## src/rtl/step_pos_ctrl_if.sv

```systemverilog
// Target request channel for step_pos_ctrl.
// The master supplies a signed step target; the slave accepts it when ready.
interface step_pos_ctrl_if;
  logic signed [7:0] tgt_pos;
  logic              tgt_valid;
  logic              tgt_ready;

  modport master (
    output tgt_pos,
    output tgt_valid,
    input  tgt_ready
  );

  modport slave (
    input  tgt_pos,
    input  tgt_valid,
    output tgt_ready
  );
endinterface

```

## src/rtl/step_pos_ctrl.sv

```systemverilog
// Stepper position controller: walks cur_pos one step per move cycle toward a latched target.
// Optional macro STEP_POS_DWELL_EN inserts one idle DWELL cycle between consecutive steps.
module step_pos_ctrl (
  input  logic              drv_clk,
  input  logic              reset,
  step_pos_ctrl_if.slave    tgt,
  input  logic              abort,
  output logic              forward,
  output logic              reverse,
  output logic signed [7:0] cur_pos,
  output logic              busy,
  output logic              at_target
);

`ifdef STEP_POS_DWELL_EN
  typedef enum logic [2:0] {
    IDLE  = 3'd0,
    FWD   = 3'd1,
    REV   = 3'd2,
    DONE  = 3'd3,
    DWELL = 3'd4
  } state_t;
`else
  typedef enum logic [1:0] {
    IDLE = 2'd0,
    FWD  = 2'd1,
    REV  = 2'd2,
    DONE = 2'd3
  } state_t;
`endif

  state_t            state;
  state_t            state_next;
  logic signed [7:0] tgt_q;
  logic signed [7:0] pos_inc;
  logic signed [7:0] pos_dec;
  logic              accept;

  // Moves only ever approach an in-range target, so these never wrap in use.
  assign pos_inc = cur_pos + 8'sd1;
  assign pos_dec = cur_pos - 8'sd1;
  assign accept  = (state == IDLE) && tgt.tgt_valid;

  always_ff @(posedge drv_clk) begin
    if (!reset) begin
      state <= IDLE;
    end else begin
      state <= state_next;
    end
  end

  always_comb begin
    state_next = state;
    case (state)
      IDLE: begin
        if (tgt.tgt_valid) begin
          if (tgt.tgt_pos > cur_pos) begin
            state_next = FWD;
          end else if (tgt.tgt_pos < cur_pos) begin
            state_next = REV;
          end else begin
            state_next = DONE;
          end
        end
      end
      FWD: begin
        if (abort) begin
          state_next = IDLE;
        end else if (pos_inc == tgt_q) begin
          state_next = DONE;
        end else begin
`ifdef STEP_POS_DWELL_EN
          state_next = DWELL;
`else
          state_next = FWD;
`endif
        end
      end
      REV: begin
        if (abort) begin
          state_next = IDLE;
        end else if (pos_dec == tgt_q) begin
          state_next = DONE;
        end else begin
`ifdef STEP_POS_DWELL_EN
          state_next = DWELL;
`else
          state_next = REV;
`endif
        end
      end
`ifdef STEP_POS_DWELL_EN
      // DWELL is only entered with the target still away from cur_pos.
      DWELL: begin
        if (abort) begin
          state_next = IDLE;
        end else if (cur_pos < tgt_q) begin
          state_next = FWD;
        end else begin
          state_next = REV;
        end
      end
`endif
      DONE: begin
        state_next = IDLE;
      end
      default: begin
        state_next = IDLE;
      end
    endcase
  end

  // A step ending on an abort edge still counts toward cur_pos.
  always_ff @(posedge drv_clk) begin
    if (!reset) begin
      cur_pos <= 8'sd0;
      tgt_q   <= 8'sd0;
    end else begin
      if (accept) begin
        tgt_q <= tgt.tgt_pos;
      end
      if (state == FWD) begin
        cur_pos <= pos_inc;
      end else if (state == REV) begin
        cur_pos <= pos_dec;
      end
    end
  end

  always_comb begin
    forward       = 1'b0;
    reverse       = 1'b0;
    at_target     = 1'b0;
    busy          = 1'b1;
    tgt.tgt_ready = 1'b0;
    case (state)
      IDLE: begin
        busy          = 1'b0;
        tgt.tgt_ready = 1'b1;
      end
      FWD:     forward   = 1'b1;
      REV:     reverse   = 1'b1;
      DONE:    at_target = 1'b1;
      default: begin
      end
    endcase
  end

endmodule

```

## src/flat_wrapper.sv

```systemverilog
// flat-port wrapper written by rule: the top's interface ports become plain ports
module step_pos_ctrl_flat 
  (drv_clk, reset, abort, forward, reverse, cur_pos, busy, at_target, tgt_tgt_pos, tgt_tgt_valid, tgt_tgt_ready);
  step_pos_ctrl_if tgt_i ();
  input  logic drv_clk;
  input  logic reset;
  input  logic abort;
  output logic forward;
  output logic reverse;
  output logic signed [7:0] cur_pos;
  output logic busy;
  output logic at_target;
  input wire logic [$bits(tgt_i.tgt_pos)-1:0] tgt_tgt_pos;
  input wire logic [$bits(tgt_i.tgt_valid)-1:0] tgt_tgt_valid;
  output wire logic [$bits(tgt_i.tgt_ready)-1:0] tgt_tgt_ready;
  assign tgt_i.tgt_pos = tgt_tgt_pos;
  assign tgt_i.tgt_valid = tgt_tgt_valid;
  assign tgt_tgt_ready = tgt_i.tgt_ready;
  step_pos_ctrl u_core (.drv_clk(drv_clk), .reset(reset), .tgt(tgt_i), .abort(abort), .forward(forward), .reverse(reverse), .cur_pos(cur_pos), .busy(busy), .at_target(at_target));
endmodule
```

## config.mk

```make
export PLATFORM = asap7
export DESIGN_NAME = step_pos_ctrl_flat
export DESIGN_NICKNAME = d
export VERILOG_FILES = /design/src/rtl/step_pos_ctrl_if.sv /design/src/rtl/step_pos_ctrl.sv /design/src/flat_wrapper.sv
export SDC_FILE = /design/constraint.sdc
export NUM_CORES = 1
export LEC_CHECK = 0
export BUFFER_PORTS_ARGS = -buffer_cell BUFx2_ASAP7_75t_R
export CAP_MARGIN = 20
export CORE_ASPECT_RATIO = 1.5
export CORE_MARGIN = 1
export CORE_UTILIZATION = 52
export CORNER = TC
export DETAILED_ROUTE_END_ITERATION = 7
export GPL_ROUTABILITY_DRIVEN = 1
export HOLD_SLACK_MARGIN = 8.0
export PLACE_DENSITY_LB_ADDON = 0.12
export RECOVER_POWER = 100
export SLEW_MARGIN = 20
export SYNTH_ARGS = -nofsm -noshare
export SYNTH_HDL_FRONTEND = slang
export SYNTH_SLANG_ARGS = --single-unit
```

## constraint.sdc

```tcl
# times in ps, capacitances in fF
create_clock -name drv_clk -period 260 [get_ports drv_clk]
set_clock_uncertainty 10 [all_clocks]
set_input_delay 52 -clock drv_clk [delete_from_list [all_inputs] [get_ports drv_clk]]
set_output_delay 52 -clock drv_clk [all_outputs]
set_load 5 [all_outputs]
```

# Word-level counts from Yosys, hierarchy flattened

Cells that the tools add are included.

Bits in registers: 18
Output and inout bits: 13
Logic and storage cells: 31

Add/sub/neg operators: 2
Magnitude comparators: 2
Equal/unequal tests: 6
Multiplexer cells: 15
Reductions and logical operators: 3

Operators with widths:

| cell                  | number |
|---|---|
| $eq A8 B8 Y1          | 2 |
| $mux W8               | 2 |
| $mux W2               | 5 |
| $add A8 B2 Y8 const B | 1 |
| $gt A8 B8 Y1          | 1 |
| $lt A8 B8 Y1          | 1 |
| $pmux W2 S4           | 1 |
| $sub A8 B2 Y8 const B | 1 |
| $mux W1               | 7 |
| $eq A2 B2 Y1 const B  | 2 |
| $eq A2 B1 Y1 const B  | 1 |
| $logic_not A2 Y1      | 1 |
| $ne A2 B2 Y1 const B  | 1 |
| $reduce_bool A2 Y1    | 1 |
| $logic_and A1 B1 Y1   | 1 |

# Logic depth before layout (Yosys ltp)

Gate-level depths: netlist (run 1).

Depth in word-level cells: 5
Depth in mapped cells: 7

# Worst setup path after synthesis (run 1)

No wires, ideal clock.

Path kind: register to register
Start point: register u_core.cur_pos[3]
End point: register u_core.state[1]
Setup time: 16.9 ps
Arrival time: 246.5 ps
Required time: 233.1 ps
Slack: -13.4 ps
Stages on the path, launching flop included: 7
Path buffers: 1
Path through: DFFHQNx1 BUFx6f OR5x1 OR3x1 XNOR2x1 AND5x1 OA221x2

Word-level cells in the longest chain between the ends: 5

Ends and longest elaborated chain:

| what                     | RTL line             | RTL |
|---|---|---|
| start: declaration       | step_pos_ctrl.sv:10  | `output logic signed [7:0] cur_pos,` |
| start signal: assignment | step_pos_ctrl.sv:123 | `cur_pos <= pos_inc;` |
| start signal: assignment | step_pos_ctrl.sv:125 | `cur_pos <= pos_dec;` |
| $add A8 B2 Y8            | step_pos_ctrl.sv:40  | `assign pos_inc = cur_pos + 8'sd1;` |
| $eq A8 B8 Y1             | step_pos_ctrl.sv:69  | `end else if (pos_inc == tgt_q) begin` |
| $mux W2                  | step_pos_ctrl.sv:69  |  |
| $mux W2                  | step_pos_ctrl.sv:67  | `if (abort) begin` |
| $pmux W2 S4 (*)          | step_pos_ctrl.sv:54  | `case (state)` |
| end signal: assignment   | step_pos_ctrl.sv:48  | `state <= state_next;` |
| end: declaration         | step_pos_ctrl.sv:32  | `state_t state;` |

Mark *: on every way between the ends. The rest lies on a longest branch, timed or not. The select of a mux whose other input is x is not followed.
A chain may end at the register's enable or synchronous reset.

# Worst setup path in the final report (run 1)

Start point: register u_core.cur_pos[0]
End point: register u_core.state[1]

Same word-level chain as after synthesis.

==> qor.txt, run 1 <==
fin worst setup slack = -21.90 ps
Crit-path slowest cell = DFFHQNx1
most frequent cells after synthesis = AND2x2 (18), DFFHQNx1 (18), INVx1 (18), XNOR2x2 (18), OA211x2 (12)
startpoint types = flop
Clock Latency Late Sink = 48 ps
Clock transition at path regs = 36 ps
Final ANT Viol Nets = 0
drt pass-1 iters = 4
TritonCTS clock tree = built
Worst setup EP type = flop
# Max-Cap Violations = 0
Routed WL = 535 microns
critical path arrival = 311 ps
Cells after Synth = 177
Leakage = 0.03099 uW
maximum clock path buffer count = 2
Synth Warn # = 1
Synth top area share = 23.83%
synthesized net count = 189
Min-Delay Path Class = in -> reg
pwr dens = 30,930 nW/um^2
Ports = 25
Synth Register Bits = 18
CP top delay family = simple AND/OR/NAND/NOR gates
CTS Root Cell = BUFx2
unrepaired setup endpoints after global routing = true
First DRT Iteration DRCs = 48
hold_buf cts = 0
Max H-tree Level = 1
Wirelength per Cell = 1.820 microns
initial core utilization = 53.71%
dpl ws = -14.92 ps
pin count of the biggest net entering global routing = 15
Slew @ Worst Pin = 63.76 ps
row count = 29
Post-DP HPWL = 379.8 microns
Fin. Hold Viols = 0
period utilisation layout = 108.4%
Hold WS = 23.80 ps
fmax = 3547 MHz
diodes inserted = 0
# setup viols final = 5
hold depth = 2
die width = 7.314 microns
ys async rst share = 0%
worst path cell trace = BUFx3 -> OR5x1 -> OR3x1 -> XNOR2x1 -> AND5x1 -> OA221x2
first-pass GRT wire length = 804 microns
Max Slew Vio Count = 0
DP Cell Count = 269
Die H = 9.971 microns
relative max-transition margin = 80.07%
die footprint = 72.93 sq um
fraction of layout cells with a size suffix above 1 = 62.71%
failing checks = negative setup slack
critical path peak fanout = 4
R2R depth = 6
critical path class = reg -> reg
Crit path depth = 6
CTS buffer count = 3
clock sink count = 18
Crit path largest cell delay = 62 ps
total grt overflow = 0
DRC violations left = 0
non-filler cells, final = 294
core area = 41.01 sq um
Nets = 249
Tmin final = 281.9 ps
library cells used by synthesis = 31
Seq/Total Area, Yosys = 23.83%
P&R area growth vs syn = 37.06%
synthesized cell area = 22.03 sq um
Total GRT Usage = 8.811%
synth top area cells = DFFHQNx1 (24%), XNOR2x2 (13%), AND2x2 (7.1%), OA211x2 (6.4%), XOR2x2 (5.8%)
maximum vdd ir drop = 14,050 uV
Buffers on Ports = 24
Avg Cell Area, Syn = 0.1245 sq um
vias in the first global route = 1,726
predominant post-synthesis flop cell = DFFHQNx1
run status = finished with violations
CP Buf/Inv Count = 1
GPL Wtd Cong = 0.5144
Setup TNS Final = -45.09 ps
post-synth top area cell = DFFHQNx1
vias = 1,842
drt via density = 6.265
critical path data required time = 290 ps
==> cell families (layout without fill, tap and decap cells) <==
kind of cell | count (synthesis) | count (layout) | share of synthesized area [%]
buffers and inverters | 30 | 89 | 8.537
AO/OA/AOI/OAI | 37 | 37 | 20.32
XOR/XNOR | 27 | 27 | 19.72
flip-flops | 18 | 18 | 23.83
AND/OR/NAND/NOR | 65 | 65 | 27.60
==> state kept, by name (all words and copies together), names as in the netlist <==
signal,flops
u_core.cur_pos,8
u_core.state,2
u_core.tgt_q,8
==> stage by stage <==
step	utilization, %	area, sq um	power (uW)
finish	73.62	30.20	934.1
CTS	68.25	27.99	843.2
floorplan	-	22.10	651.6
detailed placement	64.38	26.40	753.2
global placement	64.38	26.40	746.2
global route	73.62	30.20	961.0
==> cell type report <==
type                            instances  area (sq um)
Tap cell                               58         1.691
Fill cell                             189         10.82
Inverter                               19         1.050
Sequential cell                        18         5.278
Clock buffer                            4        0.3353
Multi-Input combinational cell        129         15.27
Timing Repair Buffer                   66         6.576
==> routing by layer <==
metal	share of wire [%]	vias to the layer above	global-route usage (%)	wire length, microns
M5	3.9	0	2.573	21
M3	56	99	19.94	299
M2	33	994	17.43	175
M1	-	727	-	-
M7	0	-	0	0
M6	0	0	0	0
M4	7.3	22	2.192	39
==> path summary, 6_finish.rpt <==
| path | startpoint | end | slack [ps] |
|---|---|---|---|
| max reg2reg | u_core.cur_pos[0] | u_core.state[1] | -22 |
| max | u_core.cur_pos[0] | u_core.state[1] | -22 |
| min reg2reg | u_core.tgt_q[7] | u_core.tgt_q[7] | 74 |
| min | tgt_tgt_pos[5] | u_core.tgt_q[5] | 24 |
==> report_power, final <==
| part | internal, uW | leakage [uW] | switching [uW] | total, uW |
|---|---|---|---|---|
| Clock | 18.9 | 0.000341 | 28.8 | 47.7 |
| Combinational | 411 | 0.0265 | 302 | 713 |
| Sequential | 136 | 0.00415 | 37.9 | 174 |
==> timing repair <==
item	4_1_cts	5_1_grt
pin swaps	1	8
setup endpoints to repair	11	14
setup buffers	8	13
resized for setup	23	29
==> cells in the final DEF (no fill, tap or decap), drive strengths merged <==
cell type / Yosys / routed
AND2: 18 / 18
AND3: 10 / 10
AND4: 6 / 6
AND5: 2 / 2
AO21: 6 / 6
AO211: 1 / 1
AO22: 4 / 4
AO221: 1 / 1
AO32: 7 / 7
AOI211: 1 / 1
BUF: 11 / 70
DFFHQN: 18 / 18
INV: 19 / 19
NAND2: 12 / 12
NOR2: 6 / 6
NOR3: 2 / 2
OA21: 3 / 3
OA211: 12 / 12
OA221: 1 / 1
OAI21: 1 / 1
OR2: 4 / 4
OR3: 3 / 3
OR4: 1 / 1
OR5: 1 / 1
XNOR2: 19 / 19
XOR2: 8 / 8
==> worst register-to-register path, stage by stage, from the launching register on <==
cell,delay [ps]
DFFHQNx1,62
BUFx3,26
OR5x1,54
OR3x1,40
XNOR2x1,17
AND5x1,41
OA221x2,24
Power figures use the tool's default switching activity.
==> run 2: changes to the inputs <==
--- a/config.mk
+++ b/config.mk
@@ -13,6 +13,7 @@
 export CORNER = TC
 export DETAILED_ROUTE_END_ITERATION = 7
 export GPL_ROUTABILITY_DRIVEN = 1
+export GPL_TIMING_DRIVEN = 0
 export HOLD_SLACK_MARGIN = 8.0
 export PLACE_DENSITY_LB_ADDON = 0.12
 export RECOVER_POWER = 100
==> run 2 against run 1 <==
Against the previous run: the flow still finishes with violations (negative setup slack); core utilization fell by 7.1 points; routed wire length fell by 12%; non-clock buffer count down 20; first-iteration DRC count shrank 44%; register-to-register slack about the same; worst setup slack improved by 1.1 ps; die area did not move; global-route usage is 0.54 points lower; final cell count shrank 6.8%; worst hold slack improved by 0.85 ps; via count decreased by 5.8%; sequential share of layout area increased by 1.8 points; largest cell class unchanged.
==> qor.txt, run 2 (synthesized netlist as in run 1, its figures left out) <==
initial core utilization = 53.71%
Min-Delay Path Class = in -> reg
critical path data required time = 290 ps
Routed WL = 472 microns
maximum clock path buffer count = 2
CP Launch Point = u_core.cur_pos[0]
Reg2Reg Capture Point = u_core.state[1]
Final Power = 830.7 uW
Final ANT Viol Nets = 0
Ports = 25
pin count of the biggest net entering global routing = 11
fin worst setup slack = -20.76 ps
Max Slew Vio Count = 0
die width = 7.314 microns
fillers = 247
Regs by FF count = u_core.cur_pos (8), u_core.tgt_q (8), u_core.state (2)
Fin. Hold Viols = 0
# Max-Cap Violations = 0
fraction of layout cells with a size suffix above 1 = 55.09%
crit path to = u_core.state[1]
Post-DP HPWL = 354.3 microns
P&R area growth vs syn = 23.76%
maximum vdd ir drop = 11,340 uV
R2R depth = 6
Crit-path slowest cell = OR5x1
Leakage = 0.02501 uW
critical path class = reg -> reg
vias = 1,735
Max H-tree Level = 1
Hold WS = 24.65 ps
pwr dens = 30,470 nW/um^2
total placed instance area = 25.54 sq um
DP Cell Count = 259
drt pass-1 iters = 2
Buffers on Ports = 24
core area = 41.01 sq um
run status = finished with violations
Total GRT Usage = 8.266%
M4 wire length = 36 microns
non-filler cells, final = 274
most common cell after layout, fill and taps aside = BUFx2
critical path arrival = 311 ps
Crit path depth = 6
Crit path largest cell delay = 63 ps
row count = 29
Worst setup EP type = flop
Slew @ Worst Pin = 53.96 ps
die footprint = 72.93 sq um
M3 Routed Length = 250 microns
first-pass GRT wire length = 763 microns
worst path cell trace = BUFx3 -> OR5x1 -> OR3x1 -> XNOR2x1 -> AND5x1 -> OA221x2
vias in the first global route = 1,732
First DRT Iteration DRCs = 27
# setup viols final = 10
M2 WL = 168 microns
CTS buffer count = 3
CP Buf/Inv Count = 1
CTS Root Cell = BUFx2
final non-filler cell area = 27.26 sq um
total grt overflow = 0
relative max-transition margin = 83.14%
GPL Wtd Cong = 0.5180
Wirelength per Cell = 1.723 microns
drt via density = 6.332
startpoint types = flop
TritonCTS clock tree = built
fmax = 3562 MHz
Clock Latency Late Sink = 48 ps
diodes inserted = 0
final design utilization = 66.48%
CP top delay family = simple AND/OR/NAND/NOR gates
critical path peak fanout = 4
clock sink count = 18
Tmin final = 280.8 ps
failing checks = negative setup slack
unrepaired setup endpoints after global routing = true
Nets = 229
commonest cells after routing, fill and taps aside = BUFx2 (31), XNOR2x2 (18), DFFHQNx1 (18)
worst r2r src = u_core.cur_pos[0]
Die H = 9.971 microns
Clock transition at path regs = 35 ps
period utilisation layout = 108.0%
DRC violations left = 0
R2R Setup Slk = -21 ps
## run 2: cell types whose count changed in the layout (fill, tap and decap cells not counted), sizes merged
cell / previous run / this run
BUF: 70 / 50
## run 2: report_power, final
part | internal (uW) | switching (uW)
logic | 342 | 282
clock network | 18.9 | 29.2
registers | 134 | 24.3
total | 496 | 335
## run 2: worst register-to-register path: stages (launching register included)
cell and delay [ps]:
DFFHQNx1 59, BUFx3 25, OR5x1 64, OR3x1 41, XNOR2x1 14, AND5x1 38
OA221x2 23
## run 2: worst min path at each step
stage                    startpoint         endpoint  slack [ps]  depth (start not counted)
floorplan            tgt_tgt_pos[0]  u_core.tgt_q[0]          61                          1
global placement    u_core.tgt_q[7]  u_core.tgt_q[7]          75                          2
detailed placement  u_core.tgt_q[7]  u_core.tgt_q[7]          76                          2
CTS                  tgt_tgt_pos[6]  u_core.tgt_q[6]          25                          2
global route         tgt_tgt_pos[6]  u_core.tgt_q[6]          23                          2
finish               tgt_tgt_pos[6]  u_core.tgt_q[6]          25                          2
## run 2: routing by layer
| metal | GRT usage, % | part of all wire, % | vias up |
|---|---|---|---|
| M7 | 0 | 0 | - |
| M6 | 0 | 0 | 0 |
| M5 | 2.802 | 3.4 | 0 |
| M4 | 2.014 | 7.6 | 16 |
| M3 | 18.41 | 53 | 93 |
| M2 | 16.39 | 36 | 938 |
| M1 | - | - | 688 |
## run 2: final cells by class
cell class,instances,area [sq um],share of cell area (%)
multi-input combinational,129,15.03,55.13
sequential,18,5.249,19.25
timing repair buffer,36,3.135,11.50
tap,58,1.691,6.203
buffer,10,0.9477,3.476
inverter,19,0.8748,3.209
clock buffer,4,0.3353,1.230
## run 2: per-stage QoR
stage / setup TNS (ps) / setup WS [ps]
after floorplan: -19.32 / -9.805
after global placement: -74.83 / -20.10
after detailed placement: -80.82 / -22.02
after CTS: -45.00 / -19.30
after global routing: -188.0 / -26.07
final: -81.12 / -20.76
## run 2: what timing repair did
item,in CTS,in global routing
resized for setup,12,7
pin swaps,7,5
cloned,0,0
setup buffers,8,4
endpoints found under the hold margin,0,0
endpoints found under the setup margin,9,11
hold buffers,0,0
==> run 3: changes to the inputs <==
--- a/config.mk
+++ b/config.mk
@@ -16,7 +16,7 @@
 export GPL_TIMING_DRIVEN = 0
 export HOLD_SLACK_MARGIN = 8.0
 export PLACE_DENSITY_LB_ADDON = 0.12
-export RECOVER_POWER = 100
+export RECOVER_POWER = 50
 export SLEW_MARGIN = 20
 export SYNTH_ARGS = -nofsm -noshare
 export SYNTH_HDL_FRONTEND = slang
==> run 3 against run 2 <==
Against the previous run: the run still ends with negative setup slack unresolved; fmax up 0.10%; register-to-register slack hardly changed; die area is the same; critical path type unchanged.
==> qor.txt, run 3 (synthesized netlist as in run 1, its figures left out) <==
Clk pwr share = 5.8%
total grt overflow = 0
Hold Path Origin = tgt_tgt_pos[6]
maximum vdd ir drop = 11,390 uV
Most Crowded Layer GR = M3
fillers = 246
internal power = 496.5 uW
pwr dens = 30,430 nW/um^2
die width = 7.314 microns
critical path class = reg -> reg
maximum clock path buffer count = 2
pin count of the biggest net entering global routing = 11
critical path peak fanout = 4
M2 Use GR = 16.39%
Routed WL = 467 microns
TritonCTS clock tree = built
Wirelength per Cell = 1.704 microns
non-filler cells, final = 274
period utilisation layout = 107.9%
vias in the first global route = 1,732
run status = finished with violations
switching power = 334.8 uW
Min-Delay Path Class = in -> reg
first-pass GRT wire length = 763 microns
Max H-tree Level = 1
worst r2r src = u_core.cur_pos[0]
Clock transition at path regs = 35 ps
diodes inserted = 0
Post-DP HPWL = 354.3 microns
unrepaired setup endpoints after global routing = true
critical path data required time = 291 ps
Total GRT Usage = 8.266%
hold_buf cts = 0
switching share of power = 40.27%
failing checks = negative setup slack
core area = 41.01 sq um
startpoint types = flop
CP Launch Point = u_core.cur_pos[0]
M3 Usage GRT = 18.41%
Die H = 9.971 microns
CTS Root Cell = BUFx2
DP Cell Count = 259
# setup viols final = 6
Ports = 25
Final ANT Viol Nets = 0
fmax = 3565 MHz
Max Slew Vio Count = 0
First DRT Iteration DRCs = 27
share of power burned in registers = 19.1%
Clock Latency Late Sink = 48 ps
Comb pwr share = 75.1%
drt via density = 6.190
dpl ws = -22.02 ps
initial core utilization = 53.71%
Tmin final = 280.5 ps
R2R Setup Slk = -20 ps
# Max-Cap Violations = 0
DRC violations left = 0
Buffers on Ports = 24
Fin. Hold Viols = 0
most common cell after layout, fill and taps aside = BUFx2
fraction of layout cells with a size suffix above 1 = 55.56%
die footprint = 72.93 sq um
Regs by FF count = u_core.cur_pos (8), u_core.tgt_q (8), u_core.state (2)
drt pass-1 iters = 3
relative max-transition margin = 83.14%
critical path arrival = 311 ps
vias = 1,696
row count = 29
clock sink count = 18
CTS buffer count = 3
Worst setup EP type = flop
M4 global-route usage = 2.014%
commonest cells after routing, fill and taps aside = BUFx2 (31), XNOR2x2 (18), DFFHQNx1 (18)
Leakage = 0.02507 uW
Nets = 229
P&R area growth vs syn = 24.03%
Final Power = 831.3 uW
Slew @ Worst Pin = 53.96 ps
fin worst setup slack = -20.48 ps
GPL Wtd Cong = 0.5180
## run 3: cell count changes in the layout (fill, tap and decap cells not counted)
cell / before / now
NAND2x1: 12 / 11
NAND2x2: 0 / 1
## run 3: critical path, stage by stage (launching register included)
cell	delay (ps)
DFFHQNx1	59
BUFx3	25
OR5x1	63
OR3x1	40
XNOR2x1	13
AND5x1	38
OA221x2	23
## run 3: cell type report
class                      instances  area, sq um  share of cell area (%)
multi-input combinational        129        15.09                   55.23
clock buffer                       4       0.3353                   1.227
timing repair buffer              36        3.135                   11.47
sequential                        18        5.249                   19.21
inverter                          19       0.8748                   3.202
buffer                            10       0.9477                   3.469
tap                               58        1.691                   6.190
## run 3: metrics by stage
step | hold WS [ps] | cell area [sq um] | util, % | setup TNS, ps
2_1_floorplan | 61.40 | 22.10 | - | -19.32
6_report | 24.46 | 27.32 | 66.62 | -70.95
5_1_grt | 23.03 | 27.32 | 66.62 | -131.8
3_3_place_gp | 74.84 | 25.54 | 62.28 | -74.83
3_5_place_dp | 76.14 | 25.54 | 62.28 | -80.82
4_1_cts | 24.85 | 27.10 | 66.09 | -45.00
## run 3: layer usage
metal | up-vias | wire length (microns)
M7 | - | 0
M6 | 0 | 0
M5 | 0 | 15
M4 | 16 | 34
M3 | 84 | 247
M2 | 908 | 169
M1 | 688 | -
## run 3: power by group through the flow
stage | clock network, uW | logic (uW) | registers (uW)
5_1_grt | 50.1 | 648 | 161
6_report | 48.1 | 625 | 159
3_3_place_gp | 0 | 558 | 163
4_1_cts | 47.7 | 619 | 158
2_1_floorplan | 0 | 491 | 160
3_5_place_dp | 0 | 563 | 164
## run 3: path summary, 6_finish.rpt
check,end,depth (start not counted)
setup reg to reg,u_core.state[1],6
hold reg to reg,u_core.tgt_q[7],2
hold / removal,u_core.tgt_q[6],2
setup / recovery,u_core.state[1],6
## run 3: repair_timing
| item | CTS | global route |
|---|---|---|
| setup buffers | 8 | 4 |
| endpoints found under the hold margin | 0 | 0 |
| gates resized for setup | 12 | 7 |
| setup endpoints to repair | 9 | 11 |
| pin swaps | 7 | 5 |
